**src/rtl/mmio_console_if.sv**
```systemverilog
// Core data-memory port bundle as seen by the console responder.
interface mmio_console_if;
  logic        dmem_wready;
  logic        dmem_wvalid;
  logic [31:0] dmem_waddr;
  logic [31:0] dmem_wdata;
  logic [3:0]  dmem_wstrb;
  logic        w_hit;
  logic        dmem_rready;
  logic        dmem_rvalid;
  logic [31:0] dmem_raddr;
  logic        r_hit;
  logic        dmem_rresp;
  logic [31:0] dmem_rdata;

  modport master (
    output dmem_wready, dmem_waddr, dmem_wdata, dmem_wstrb, dmem_rready, dmem_raddr,
    input  dmem_wvalid, w_hit, dmem_rvalid, r_hit, dmem_rresp, dmem_rdata
  );
  modport slave (
    input  dmem_wready, dmem_waddr, dmem_wdata, dmem_wstrb, dmem_rready, dmem_raddr,
    output dmem_wvalid, w_hit, dmem_rvalid, r_hit, dmem_rresp, dmem_rdata
  );
endinterface

```
**src/rtl/mmio_console.sv**
```systemverilog
// Console MMIO responder: PUTC writes feed a char FIFO drained by an 8N1 UART,
// EXIT writes latch a sticky exit code, STAT reads return FIFO/TX/exit status.
module mmio_console #(
  parameter int          CLK_DIV    = 16,
  parameter int          FIFO_DEPTH = 16,
  parameter logic [31:0] PUTC_ADDR  = 32'h9000001c,
  parameter logic [31:0] EXIT_ADDR  = 32'h9000002c,
  parameter logic [31:0] STAT_ADDR  = 32'h90000030
) (
  input  logic         clk,
  input  logic         reset,
  mmio_console_if.slave bus,
  output logic         uart_tx,
  output logic         exit_valid,
  output logic [31:0]  exit_code
);
  localparam int AW = $clog2(FIFO_DEPTH);
  localparam int DW = (CLK_DIV > 2) ? $clog2(CLK_DIV) : 1;

  typedef enum logic [1:0] {IDLE, START, DATA, STOP} state_t;

  logic [7:0]    mem [FIFO_DEPTH];
  logic [AW-1:0] wr_ptr, rd_ptr;
  logic [AW:0]   count;
  logic          full, empty, push, pop;
  logic          putc_hit, exit_hit, w_acc;

  state_t        state_q, state_d;
  logic [DW-1:0] div_q, div_d;
  logic [2:0]    bit_q, bit_d;
  logic [7:0]    sh_q, sh_d;
  logic          tx_d, div_end;
  logic [31:0]   stat;

  assign full  = (count == (AW+1)'(FIFO_DEPTH));
  assign empty = (count == '0);

  assign putc_hit        = (bus.dmem_waddr == PUTC_ADDR);
  assign exit_hit        = (bus.dmem_waddr == EXIT_ADDR);
  assign bus.w_hit       = putc_hit | exit_hit;
  assign bus.dmem_wvalid = !(putc_hit && full);
  assign w_acc           = bus.dmem_wready && bus.w_hit && bus.dmem_wvalid;
  assign push            = w_acc && putc_hit && bus.dmem_wstrb[0];

  assign bus.r_hit       = (bus.dmem_raddr == STAT_ADDR);
  assign bus.dmem_rvalid = 1'b1;
  assign stat = {20'd0, exit_valid, state_q != IDLE, full, empty, 8'(count)};

  always_ff @(posedge clk)
    if (push) mem[wr_ptr] <= bus.dmem_wdata[7:0];

  always_ff @(posedge clk) begin
    if (reset) begin
      wr_ptr <= '0;
      rd_ptr <= '0;
      count  <= '0;
    end else begin
      if (push) wr_ptr <= wr_ptr + 1'b1;
      if (pop)  rd_ptr <= rd_ptr + 1'b1;
      case ({push, pop})
        2'b10:   count <= count + 1'b1;
        2'b01:   count <= count - 1'b1;
        default: count <= count;
      endcase
    end
  end

  always_ff @(posedge clk) begin
    if (reset) begin
      exit_valid     <= 1'b0;
      exit_code      <= '0;
      bus.dmem_rresp <= 1'b0;
      bus.dmem_rdata <= '0;
    end else begin
      if (w_acc && exit_hit && !exit_valid) begin
        exit_valid <= 1'b1;
        exit_code  <= bus.dmem_wdata;
      end
      bus.dmem_rresp <= bus.dmem_rready && bus.r_hit;
      if (bus.dmem_rready && bus.r_hit) bus.dmem_rdata <= stat;
    end
  end

  assign div_end = (div_q == DW'(CLK_DIV - 1));

  always_comb begin
    state_d = state_q;
    div_d   = div_q + 1'b1;
    bit_d   = bit_q;
    sh_d    = sh_q;
    pop     = 1'b0;
    case (state_q)
      IDLE: begin
        div_d = '0;
        if (!empty) begin
          pop     = 1'b1;
          sh_d    = mem[rd_ptr];
          state_d = START;
        end
      end
      START: if (div_end) begin
        state_d = DATA;
        div_d   = '0;
        bit_d   = '0;
      end
      DATA: if (div_end) begin
        div_d = '0;
        if (bit_q == 3'd7) state_d = STOP;
        else               bit_d   = bit_q + 3'd1;
      end
      default: if (div_end) begin
        state_d = IDLE;
        div_d   = '0;
      end
    endcase
    // line level registered from the next state so it tracks state_q exactly
    case (state_d)
      START:   tx_d = 1'b0;
      DATA:    tx_d = sh_d[bit_d];
      default: tx_d = 1'b1;
    endcase
  end

  always_ff @(posedge clk) begin
    if (reset) begin
      state_q <= IDLE;
      div_q   <= '0;
      bit_q   <= '0;
      sh_q    <= '0;
      uart_tx <= 1'b1;
    end else begin
      state_q <= state_d;
      div_q   <= div_d;
      bit_q   <= bit_d;
      sh_q    <= sh_d;
      uart_tx <= tx_d;
    end
  end
endmodule

```
**src/flat_wrapper.sv**
```systemverilog
// flat-port wrapper written by rule: the top's interface ports become plain ports
module mmio_console_flat 
#(
  parameter int          CLK_DIV    = 16,
  parameter int          FIFO_DEPTH = 16,
  parameter logic [31:0] PUTC_ADDR  = 32'h9000001c,
  parameter logic [31:0] EXIT_ADDR  = 32'h9000002c,
  parameter logic [31:0] STAT_ADDR  = 32'h90000030
)
  (clk, reset, uart_tx, exit_valid, exit_code, bus_dmem_wready, bus_dmem_waddr, bus_dmem_wdata, bus_dmem_wstrb, bus_dmem_rready, bus_dmem_raddr, bus_dmem_wvalid, bus_w_hit, bus_dmem_rvalid, bus_r_hit, bus_dmem_rresp, bus_dmem_rdata);
  mmio_console_if bus_i ();
  input  logic clk;
  input  logic reset;
  output logic uart_tx;
  output logic exit_valid;
  output logic [31:0] exit_code;
  input wire logic [$bits(bus_i.dmem_wready)-1:0] bus_dmem_wready;
  input wire logic [$bits(bus_i.dmem_waddr)-1:0] bus_dmem_waddr;
  input wire logic [$bits(bus_i.dmem_wdata)-1:0] bus_dmem_wdata;
  input wire logic [$bits(bus_i.dmem_wstrb)-1:0] bus_dmem_wstrb;
  input wire logic [$bits(bus_i.dmem_rready)-1:0] bus_dmem_rready;
  input wire logic [$bits(bus_i.dmem_raddr)-1:0] bus_dmem_raddr;
  output wire logic [$bits(bus_i.dmem_wvalid)-1:0] bus_dmem_wvalid;
  output wire logic [$bits(bus_i.w_hit)-1:0] bus_w_hit;
  output wire logic [$bits(bus_i.dmem_rvalid)-1:0] bus_dmem_rvalid;
  output wire logic [$bits(bus_i.r_hit)-1:0] bus_r_hit;
  output wire logic [$bits(bus_i.dmem_rresp)-1:0] bus_dmem_rresp;
  output wire logic [$bits(bus_i.dmem_rdata)-1:0] bus_dmem_rdata;
  assign bus_i.dmem_wready = bus_dmem_wready;
  assign bus_i.dmem_waddr = bus_dmem_waddr;
  assign bus_i.dmem_wdata = bus_dmem_wdata;
  assign bus_i.dmem_wstrb = bus_dmem_wstrb;
  assign bus_i.dmem_rready = bus_dmem_rready;
  assign bus_i.dmem_raddr = bus_dmem_raddr;
  assign bus_dmem_wvalid = bus_i.dmem_wvalid;
  assign bus_w_hit = bus_i.w_hit;
  assign bus_dmem_rvalid = bus_i.dmem_rvalid;
  assign bus_r_hit = bus_i.r_hit;
  assign bus_dmem_rresp = bus_i.dmem_rresp;
  assign bus_dmem_rdata = bus_i.dmem_rdata;
  mmio_console #(.CLK_DIV(CLK_DIV), .FIFO_DEPTH(FIFO_DEPTH), .PUTC_ADDR(PUTC_ADDR), .EXIT_ADDR(EXIT_ADDR), .STAT_ADDR(STAT_ADDR)) u_core (.clk(clk), .reset(reset), .bus(bus_i), .uart_tx(uart_tx), .exit_valid(exit_valid), .exit_code(exit_code));
endmodule
```
**config.mk**
```make
export PLATFORM = asap7
export DESIGN_NAME = mmio_console_flat
export DESIGN_NICKNAME = d
export VERILOG_FILES = /design/src/rtl/mmio_console_if.sv /design/src/rtl/mmio_console.sv /design/src/flat_wrapper.sv
export SDC_FILE = /design/constraint.sdc
export NUM_CORES = 1
export LEC_CHECK = 0
export BUFFER_PORTS_ARGS = -buffer_cell BUFx2_ASAP7_75t_R
export CAP_MARGIN = 25
export CORE_AREA = 1.2 1.2 20.4 20.6
export CORNER = TC
export DETAILED_ROUTE_END_ITERATION = 8
export DIE_AREA = 0 0 21.6 21.8
export PLACE_DENSITY = 0.58
export SLEW_MARGIN = 20
export SYNTH_ARGS = -nofsm -noshare
export SYNTH_HDL_FRONTEND = slang
export SYNTH_SLANG_ARGS = --single-unit
```
**constraint.sdc**
```tcl
# times in ps, capacitances in fF
create_clock -name clk -period 485 [get_ports clk]
set_input_delay 97 -clock clk [delete_from_list [all_inputs] [get_ports clk]]
set_output_delay 97 -clock clk [all_outputs]
set_load 1 [all_outputs]
```
== Word-level counts from Yosys, hierarchy flattened ==
Memory sizes are Yosys's and may differ from the RTL's. A register that Yosys moved wholly into a read port is not among the register bits.
Cells that the tools add are included.
Word-level totals
  register bits after elaboration: 74
  word-level logic and storage cells: 70
  output and inout port bits: 71
  memories kept: 1
  bits of input ports: 104
  bits in writable memories: 128
Cells by class
  $add $sub $neg: 6
  multiplexer cells: 22
  reductions and logical operators: 15
  eq/ne operators: 12
  $lt $le $gt $ge: 1
  bitwise logic cells: 1
Memory list
  u_core.mem: words 16, bits a word 8, rd ports 1, clocked after memory_dff 1, wr ports 1, RTL line mmio_console.sv:22  | logic [7:0] mem [FIFO_DEPTH];
Operators with widths (count)
  $eq 32x32->1 const B: 3
  $mux 8: 2
  $add 4x1->4 const B: 3
  $mux 2: 5
  $pmux 5 s2: 1
  $mux 3: 3
  $logic_and 1x1->1: 8
  $mux 4: 2
  $eq 2x1->1 const B: 3
  $eq 2x2->1 const B: 3
  $pmux 2 s3: 1
  $pmux 3 s2: 1
  $add 5x1->5 const B: 1
  $eq 5x5->1 const B: 1
  $logic_not 5->1: 1
  $mux 1: 5
  $sub 5x1->5 const B: 1
  $eq 4x4->1 const B: 1
  $lt 3x4->1 const B: 1
  $reduce_bool 2->1: 2
  $add 3x1->3 const B: 1
  $bmux 1 s3: 1
  $eq 3x3->1 const B: 1
  $reduce_or 3->1: 1
  other kinds (4): 5

== Logic depth before layout (Yosys ltp) ==
Gate-level depths: netlist of the first run.
  depth in word-level cells: 8
  gate-level depth with buffers: 11
  gate-level depth less buffers: 11

== Worst setup path after synthesis of the first run ==
Ideal clock, no wire load.
  kind: input to register
  from: input bus_dmem_waddr[29]
  to: register u_core.count[3]
  slack: 32.3 ps
  data arrival time: 432.1 ps
  buffers on the path: 0
  stages on the path: 11
  setup time: 20.7 ps
  required time: 464.3 ps
  path through: OR4x1 OR5x1 OR5x1 OA21x2 FAx1 INVx1 FAx1 INVx1 AND3x1 OR3x1 AOI21x1
Between the ends
  longest elaborated chain between the ends: 8
  elaborated cells between the ends (all ways): 13
  those cells by class: 4 x eq/ne; 1 x mux; 1 x bitwise; 7 x reduce/logical
RTL lines
  start, declared: RTL line flat_wrapper.sv:18  | input wire logic [$bits(bus_i.dmem_waddr)-1:0] bus_dmem_waddr;
  $eq 32x32->1 (on tied branches): RTL line mmio_console.sv:38, mmio_console.sv:39
  $or 1x1->1 / $logic_and 1x1->1 (equally long branches): RTL line mmio_console.sv:40, mmio_console.sv:41
  $logic_and 1x1->1 / $logic_not 1->1 (equally long branches): RTL line mmio_console.sv:42, mmio_console.sv:41
  $logic_and 1x1->1: RTL line mmio_console.sv:42  | assign w_acc = bus.dmem_wready && bus.w_hit && bus.dmem_wvalid;
  $logic_and 1x1->1 (*) (2 in series): RTL line mmio_console.sv:43  | assign push = w_acc && putc_hit && bus.dmem_wstrb[0];
  $eq 2x1->1 / $eq 2x2->1 (equally long branches): RTL line mmio_console.sv:60  | case ({push, pop})
  $pmux 5 s2 / $reduce_bool 2->1 (equally long branches)
  end signal, assigned: RTL line mmio_console.sv:61  | 2'b10: count <= count + 1'b1;
  end signal, assigned: RTL line mmio_console.sv:62  | 2'b01: count <= count - 1'b1;
  end signal, assigned: RTL line mmio_console.sv:63  | default: count <= count;
  end, declared: RTL line mmio_console.sv:24  | logic [AW:0] count;
Every way passes the cells marked *; elsewhere a longest branch is shown, timed or not.
A chain may end at the register's enable or synchronous reset.

==> impl_metrics.py, run 1 <==
metrics = {
    "sta": {
        "rsz0062_at_grt": "no",
        "fmax_mhz": 2463,
        "clock_skew_ps": 9.281,
        "setup_viol": 0,
        "worst_slew_pin_slew_ps": 219.8,
        "timing.final.crit_share_pct": 83.72,
        "setup_tns_ps": 0,
        "relSlewSlack_pct": 31.32,
        "slew_viol_final": 0,
        "hold_viol_final": 0,
        "fin_ws_ps": 78.95,
        "finalCriticalPeriod_ps": 406.1,
    },
    "yosys": {
        "synthArstFlopShare_pct": 0,
        "syn_inst": 1106,
        "synth_seq_cells": 206,
        "syn_avg_cell_area_um2": 0.1314,
        "ys.flop_type": "DFFHQNx1",
        "ys_types": 41,
        "synth.yosys.seq_area_share_pct": 41.32,
        "synth.cell_area_um2": 145.4,
        "ys_warn_count": 1,
    },
    "global_routing": {
        "track_usage_pct": 7.683,
        "grt_overflow": 0,
        "grt_pass1_vias": 9092,
        "grt_max_degree": 72,
        "grt_first_pass_wirelength_um": 4748,
    },
    "critical_path": {
        "critPathCaptureType": "flip-flop",
        "critPathKind": "flip-flop to flip-flop",
        "crit_top_cell": "OA211x2",
        "slowest_delay_ps": 79,
        "r2r_slack_ps": 79,
        "crit_arrival_ps": 500,
        "r2r_cells": 8,
        "r2r_end": "u_core.uart_tx",
        "start_kind": "flip-flop",
        "crit_required_ps": 579,
        "path_cells": "BUFx3 -> NAND2x1 -> OA211x2 -> OR3x1 -> AO32x1 -> OA211x2 -> OR5x1 -> AO31x2",
        "slowest_stage": "BUFx3",
        "worstPathMaxFanout": 65,
    },
    "flow_run": {
        "max_cap_viol_count": 0,
    },
    "power": {
        "switchingPower_mw": 0.3515,
        "internal-power_mw": 0.9209,
        "power.density_nw_per_um2": 7911,
        "seqPwrFrac_pct": 43.8,
        "ir_drop_v": 0.002730,
        "comb_power_share_pct": 21.6,
        "p_leak_nw": 165.3,
        "switching_share_pct": 27.62,
        "pwr-share-clk_pct": 34.6,
        "power_mw": 1.273,
    },
    "detailed_routing": {
        "ant_nets": 0,
        "routedWlPerCell_um": 2.212,
        "wl_m4_um": 191,
        "viasPerCell": 7.213,
        "drc": 0,
        "vias": 9947,
        "dr.first_iter.drc_count": 210,
        "wl_m2_um": 1307,
        "totalWireLength_um": 3051,
        "wl_m3_um": 1357,
        "drt_pass1_iterations": 3,
    },
    "die": {
        "die_x_um": 21.60,
        "die_y_um": 21.80,
        "die_area_um2": 470.9,
        "core_area_um2": 366.5,
        "ioPinCount": 175,
        "start_util_pct": 39.67,
        "rows": 71,
    },
    "clocking": {
        "cts_hold_buf": 0,
        "htree_levels": 1,
        "cts_sinks": 206,
        "clock_path_buffers": 3,
        "cts_root_buffer": "BUFx4",
        "cts_setup_buffers": 0,
        "cts_made_buffers": 26,
        "post_cts_resized": 0,
        "worstSkewPairLatency_ps": 101,
        "clk_pin_slew_ps": 16,
        "cts_tree": "built",
    },
    "placement": {
        "dp_slack_ps": 14.01,
        "gp_congestion": 0.5505,
        "hpwlAfterDp_um": 2089,
        "port_buffers": 147,
        "place_area_um2": 153.8,
    },
    "min_path": {
        "hp-class": "input pin to flip-flop",
        "whs_path_depth": 2,
        "holdPathEnd": "u_core.count[3]",
        "hold_path_startpoint": "reset",
    },
    "finish": {
        "diodes": 0,
        "drive_gt1_share_pct": 41.88,
        "nNetsFinal": 1326,
        "areaGrowthSynthToFinish_pct": 10.65,
        "final_cell_area_um2": 160.9,
        "final_cell_mix": "DFFHQNx1 (205), NAND2x1 (184), BUFx2 (155)",
        "mostFrequentLayoutCell": "DFFHQNx1",
    },
    "outcome": {
        "outcome": "completed",
    },
}
==> kinds of logic (layout without fill, tap and decap cells) <==
logic type                 Yosys count  in the layout  synth area share [%]
and+or+nand+nor                    370            370                 23.27
AOI/OAI and AO/OA                  317            317                 23.94
DFF                                206            206                 41.32
buffers and inverters              199            308                 10.03
xor gates and xnor gates            10             10                 1.103
adders and majority gates            2              2                0.2808
other                                2             24               0.06017
==> critical path, delay by kind of cell (launching register included) <==
kind / cells / cell delay [ps]
AND/OR/NAND/NOR: 3 / 101
AO/OA/AOI/OAI: 4 / 141
flip-flops: 1 / 61
buffers and inverters: 1 / 79
==> power by group through the flow <==
stage	Sequential, mW	Clock, mW	Combinational, mW
floorplan	0.568	0	0.238
global placement	0.574	0	0.275
detailed placement	0.574	0	0.276
CTS	0.558	0.447	0.277
global route	0.558	0.464	0.290
finish	0.558	0.440	0.275
==> synthesized netlist by cell type (10+ instances only) <==
cell type  count  area (um2)
AND2x2        69       6.036
AND3x1        17       1.487
AO21x1        66       5.774
AOI21x1       11       1.283
BUFx2         76       5.540
BUFx3         13       1.137
BUFx6f        13       1.895
DFFHQNx1     206       60.07
INVx1         88       3.849
NAND2x1      184       16.10
NOR2x1        17       1.487
OA211x2       72       8.398
OA21x2       126       12.86
OR2x2         10      0.8748
OR3x1         16       1.400
OR4x1         28       2.858
OR5x1         19       2.216
==> area by class of cell <==
type                    instances  area, um2
clock buffers                  44      6.663
clock inverters                 1     0.3499
fillers                      1853      205.6
inverters                      89      3.922
multi-input cells             699      70.64
flip-flops and latches        206      60.08
well taps                     142      4.141
tie cells                      24      1.050
repair buffers                174      14.01
==> flip-flops by register name (all words and copies together) (netlist names), named ones only <==
signal,cells
u_core.bus.dmem_rdata,9
u_core.mem,128
u_core.uart_tx,1
u_core.bus.dmem_rresp,1
u_core.exit_valid,1
u_core.wr_ptr,4
u_core.sh_q,8
u_core.div_q,4
u_core.state_q,2
u_core.rd_ptr,4
u_core.exit_code,32
u_core.bit_q,3
u_core.count,5
==> how the worst max path moves through the flow <==
stage / startpoint / endpoint / slack, ps / depth (start not counted)
2_1_floorplan: bus_dmem_waddr[29] / u_core.count[3] / 32 / 11
4_1_cts: u_core.count[3] / bus_dmem_wvalid / 78 / 5
5_1_grt: flip-flop / u_core.uart_tx / 66 / 8
3_3_place_gp: bus_dmem_waddr[29] / u_core.count[3] / 15 / 12
3_5_place_dp: bus_dmem_waddr[29] / u_core.count[3] / 14 / 12
6_report: flip-flop / u_core.uart_tx / 79 / 8
==> metrics by stage <==
stage	instances	util [%]	hold slack, ps
after floorplan	1128	-	50.97
after global placement	1334	41.98	53.40
after detailed placement	1334	41.98	53.82
after CTS	1379	43.90	12.41
after global routing	1379	43.90	9.324
final	1379	43.90	14.77
==> metal layers <==
metal,vias to the layer above,GRT usage [%]
M7,-,0
M6,0,0
M5,2,2.741
M4,191,1.720
M3,451,14.21
M2,5365,19.04
M1,3938,-
Power figures use the tool's default switching activity.
==> run 2: changes to the inputs <==
Clock period 485 ps to 376 ps, I/O delays scaled along.
==> run 2 against run 1 <==
  * Sequential power up 28%
  * Critical path depth decreased by 3
  * Cell count increased by 4.1%
  * Utilization grew 1.6 points
  * Setup slack got worse by 60 ps
  * Global-route usage grew 0.37 points
  * Critical path type is now flip-flop to primary output
  * Largest cell class unchanged
  * Largest power group unchanged
==> impl_metrics.py, run 2 (synthesized netlist as in run 1, its figures left out) <==
metrics = {
    "placement": {
        "hpwlAfterDp_um": 2284,
        "gp_congestion": 0.5540,
        "dp_slack_ps": -60.91,
        "port_buffers": 147,
    },
    "sta": {
        "finalCriticalPeriod_ps": 357.5,
        "slew_viol_final": 0,
        "fin_ws_ps": 18.48,
        "rsz0062_at_grt": "no",
        "hold_viol_final": 0,
        "fmax_mhz": 2797,
        "relSlewSlack_pct": 64.75,
        "worst_slew_pin_slew_ps": 112.8,
        "timing.final.crit_share_pct": 95.08,
        "holdWs_ps": 8.333,
        "setup_viol": 0,
        "clock_skew_ps": 8.107,
    },
    "die": {
        "die_area_um2": 470.9,
        "rows": 71,
        "die_x_um": 21.60,
        "ioPinCount": 175,
        "die_y_um": 21.80,
        "start_util_pct": 39.67,
        "core_area_um2": 366.5,
    },
    "critical_path": {
        "slowest_delay_ps": 53,
        "crit_arrival_ps": 282,
        "path_buf_inv": 2,
        "critPathCaptureType": "primary output",
        "path_cells": "AND2x2 -> AND4x2 -> INVx1 -> OR3x1 -> BUFx2",
        "start_kind": "flip-flop",
        "r2r_cells": 7,
        "crit_family": "simple AND/OR/NAND/NOR gates",
        "slowest_stage": "DFFHQNx1",
        "crit_required_ps": 301,
        "worst-path-stages": 5,
        "critPathKind": "flip-flop to primary output",
        "worstPathMaxFanout": 4,
    },
    "clocking": {
        "cts_sinks": 206,
        "cts_made_buffers": 26,
        "clock_path_buffers": 3,
        "cts_root_buffer": "BUFx4",
        "worstSkewPairLatency_ps": 99,
        "clk_pin_slew_ps": 16,
        "cts_tree": "built",
        "htree_levels": 1,
    },
    "finish": {
        "nNetsFinal": 1381,
        "mostFrequentLayoutCell": "DFFHQNx1",
        "final_cell_mix": "DFFHQNx1 (205), BUFx2 (178), NAND2x1 (155)",
        "reg.largest.list": "u_core.mem: 128 flops, u_core.exit_code: 32 flops, u_core.bus.dmem_rdata: 9 flops",
        "drive_gt1_share_pct": 46.71,
        "areaGrowthSynthToFinish_pct": 14.68,
        "largest_register_ffs": 128,
        "top_register": "u_core.mem",
        "diodes": 0,
        "nFillCells": 1882,
    },
    "min_path": {
        "whs_path_depth": 2,
        "hp-class": "input pin to flip-flop",
    },
    "power": {
        "power.density_nw_per_um2": 9799,
        "power_mw": 1.634,
        "p_leak_nw": 176.1,
        "ir_drop_v": 0.003130,
    },
    "global_routing": {
        "grt_overflow": 0,
        "grt_first_pass_wirelength_um": 4928,
        "track_usage_pct": 8.054,
        "grt_max_degree": 44,
        "grt_pass1_vias": 9436,
    },
    "detailed_routing": {
        "drc": 0,
        "viasPerCell": 7.148,
        "vias": 10260,
        "dr.first_iter.drc_count": 243,
        "routedWlPerCell_um": 2.226,
        "wl_m3_um": 1450,
        "totalWireLength_um": 3194,
        "top_layer_used": "M5",
        "ant_nets": 0,
        "drt_pass1_iterations": 4,
        "wl_m2_um": 1320,
        "wl_m4_um": 244,
    },
    "flow_run": {
        "max_cap_viol_count": 0,
    },
    "outcome": {
        "outcome": "completed",
    },
}
-- run 2: cell types whose count changed in the layout (fill, tap and decap cells not counted) --
cell          delta
NAND2x1         -29
NAND2x2         +29
BUFx3           +27
BUFx2           +23
BUFx6f           +9
BUFx10           -4
BUFx4f           +2
AND4x1           -1
AND4x2           +1
BUFx24           -1
BUFx8            +1
CKINVDCx6p67     -1
-- run 2: path summary, 6_finish.rpt --
path	slack [ps]	startpoint	endpoint
setup / recovery	18	u_core.count[3]	bus_dmem_wvalid
hold / removal	8	bus_dmem_wdata[16]	u_core.exit_code[16]
setup reg to reg	19	flip-flop	u_core.uart_tx
hold reg to reg	53	u_core.exit_valid	u_core.exit_valid
-- run 2: final cells by class --
class	instances	area, um2	area share (%)
flip-flops and latches	206	60.08	36.04
tie cells	24	1.050	0.6296
inverters	89	3.922	2.352
repair buffers	229	18.94	11.36
well taps	142	4.141	2.484
clock buffers	46	6.240	3.743
multi-input cells	699	72.35	43.39
-- run 2: through the flow --
stage	TNS [ps]	std cells	instance area [um2]	utilization, %
detailed placement	-4581	1368	158.9	43.37
CTS	0	1415	165.2	45.09
global route	0	1435	166.7	45.50
floorplan	-634.4	1128	149.7	-
finish	0	1435	166.7	45.50
global placement	-4551	1368	158.9	43.37
-- run 2: routing by layer --
layer  GRT usage (%)  vias up
M2             19.25     5539
M5             2.834        0
M4             2.036      181
M3             15.35      488
M6                 0        0
M1                 -     4049
M7                 0        -
-- run 2: what timing repair did --
item | in CTS | in global routing
gates resized for setup | 0 | 1
endpoints found under the hold margin | 3 | 19
setup buffers | 0 | 1
hold buffers | 1 | 19
endpoints found under the setup margin | 0 | 1
-- run 2: where the power goes --
group | total [mW] | leakage, nW | switching [mW] | internal [mW]
registers | 0.717 | 44.3 | 0.0198 | 0.697
logic | 0.389 | 124 | 0.208 | 0.181
clock network | 0.528 | 7.93 | 0.232 | 0.296
==> run 3: changes to the inputs <==
Settings changed: CTS_BUF_LIST set to BUFx8_ASAP7_75t_R BUFx16f_ASAP7_75t_R.
==> run 3 against run 2 <==
  * Clock skew fell by 2.3 ps
  * Cell count fell by 1.5%
  * Sequential power barely moved
  * Total power rose by 1.1%
  * Sequential share of layout area rose by 0.26 points
  * Clock power rose by 4.4%
  * Global-route usage barely moved
  * Fmax fell by 0.62%
  * Utilization fell by 0.33 points
  * Critical path depth rose by 2
  * Register-to-register slack got worse by 3 ps
  * Non-clock buffer count fell by 21
  * Highest routed layer unchanged
==> impl_metrics.py, run 3 (synthesized netlist as in run 1, its figures left out) <==
metrics = {
    "outcome": {
        "outcome": "completed",
    },
    "finish": {
        "nNetsFinal": 1360,
        "final_cell_mix": "DFFHQNx1 (205), NAND2x1 (155), BUFx2 (147)",
        "nFillCells": 1886,
        "final_cell_area_um2": 165.5,
        "top_register": "u_core.mem",
        "mostFrequentLayoutCell": "DFFHQNx1",
        "diodes": 0,
        "reg.largest.list": "u_core.mem: 128 flops, u_core.exit_code: 32 flops, u_core.bus.dmem_rdata: 9 flops",
        "areaGrowthSynthToFinish_pct": 13.86,
        "drive_gt1_share_pct": 44.89,
        "largest_register_ffs": 128,
    },
    "critical_path": {
        "crit_required_ps": 455,
        "worstPathMaxFanout": 12,
        "crit_arrival_ps": 439,
        "crit_family": "compound AO/OA/AOI/OAI gates",
        "path_buf_inv": 1,
        "slowest_delay_ps": 65,
        "start_kind": "flip-flop",
        "critPathCaptureType": "flip-flop",
        "critPathKind": "flip-flop to flip-flop",
        "slowest_stage": "OA211x2",
        "crit_top_cell": "OA211x2",
        "path_cells": "INVx1 -> OA211x2 -> OR3x1 -> AO32x1 -> OA211x2 -> OR5x1 -> AO31x2",
    },
    "global_routing": {
        "grt_first_pass_wirelength_um": 4941,
        "grt_overflow": 0,
        "grt_max_degree": 44,
        "track_usage_pct": 8.082,
        "grt_pass1_vias": 9473,
    },
    "clocking": {
        "cts_root_buffer": "BUFx8",
        "clk_pin_slew_ps": 15,
        "clock_path_buffers": 3,
        "htree_levels": 1,
        "cts_setup_buffers": 0,
        "cts_made_buffers": 26,
        "cts_sinks": 206,
        "worstSkewPairLatency_ps": 83,
        "post_cts_resized": 0,
        "cts_hold_buf": 0,
        "cts_tree": "built",
    },
    "placement": {
        "gp_congestion": 0.5540,
        "hpwlAfterDp_um": 2284,
        "port_buffers": 147,
        "place_area_um2": 158.9,
    },
    "die": {
        "die_x_um": 21.60,
        "ioPinCount": 175,
        "die_y_um": 21.80,
        "die_area_um2": 470.9,
        "start_util_pct": 39.67,
        "rows": 71,
        "core_area_um2": 366.5,
    },
    "sta": {
        "worst_slew_pin_slew_ps": 111.0,
        "fmax_mhz": 2780,
        "timing.final.crit_share_pct": 95.68,
        "rsz0062_at_grt": "no",
        "setup_viol": 0,
        "clock_skew_ps": 5.763,
        "relSlewSlack_pct": 65.33,
        "finalCriticalPeriod_ps": 359.7,
        "setup_tns_ps": 0,
        "hold_viol_final": 0,
        "slew_viol_final": 0,
    },
    "power": {
        "power.density_nw_per_um2": 9981,
        "ir_drop_v": 0.003019,
        "p_leak_nw": 175.3,
        "power_mw": 1.652,
    },
    "detailed_routing": {
        "drt_pass1_iterations": 4,
        "vias": 10130,
        "viasPerCell": 7.164,
        "drc": 0,
        "wl_m3_um": 1430,
        "ant_nets": 0,
        "wl_m2_um": 1308,
        "wl_m4_um": 251,
        "totalWireLength_um": 3182,
        "dr.first_iter.drc_count": 257,
        "routedWlPerCell_um": 2.250,
    },
    "min_path": {
        "hp-class": "input pin to flip-flop",
    },
    "flow_run": {
        "max_cap_viol_count": 0,
    },
}
run 3: cell types whose count changed in the layout (fill, tap and decap cells not counted), sizes merged:
cell / delta
INV: +11
BUF: -32
run 3: report_power, final:
| part | internal, mW | switching [mW] | leakage (nW) |
|---|---|---|---|
| logic | 0.177 | 0.207 | 122 |
| registers | 0.698 | 0.0199 | 44.3 |
| clock network | 0.318 | 0.233 | 8.64 |
run 3: worst reg2reg max path: stages (launching register included):
cell and delay [ps]:
DFFHQNx1 58, INVx1 45, OA211x2 70, OR3x1 34, AO32x1 41, OA211x2 37
OR5x1 51, AO31x2 21
run 3: final cells by class:
class	instances	area, um2	area share [%]
Tap cell	142	4.141	2.502
Tie cell	24	1.050	0.6342
Inverter	89	3.922	2.369
Clock inverter	11	0.4811	0.2907
Timing Repair Buffer	208	17.39	10.51
Multi-Input combinational cell	699	72.33	43.70
Sequential cell	206	60.08	36.30
Clock buffer	35	6.124	3.699
run 3: final timing paths:
check	slack, ps	cells after the start	endpoint	from
worst max-delay path	16	7	u_core.uart_tx	flip-flop
worst min-delay path	12	2	u_core.exit_valid	reset
worst max register to register	16	7	u_core.uart_tx	flip-flop
worst min register to register	53	1	u_core.exit_valid	u_core.exit_valid
run 3: routing by layer:
layer	part of all wire, %	global-route usage, %	vias to the layer above
M1	-	-	4007
M2	41	19.35	5429
M3	45	15.32	508
M4	7.9	1.969	186
M5	6.0	2.986	0
M6	0	0	0
M7	0	0	-
run 3: through the flow:
step / utilization, % / std cells / hold slack (ps) / worst slack (ps)
detailed placement: 43.37 / 1368 / 53.75 / -60.91
CTS: 45.17 / 1414 / 9.069 / 14.68
global route: 45.17 / 1414 / 8.096 / 8.574
global placement: 43.37 / 1368 / 53.42 / -60.71
floorplan: - / 1128 / 50.97 / -41.26
finish: 45.17 / 1414 / 11.92 / 16.26
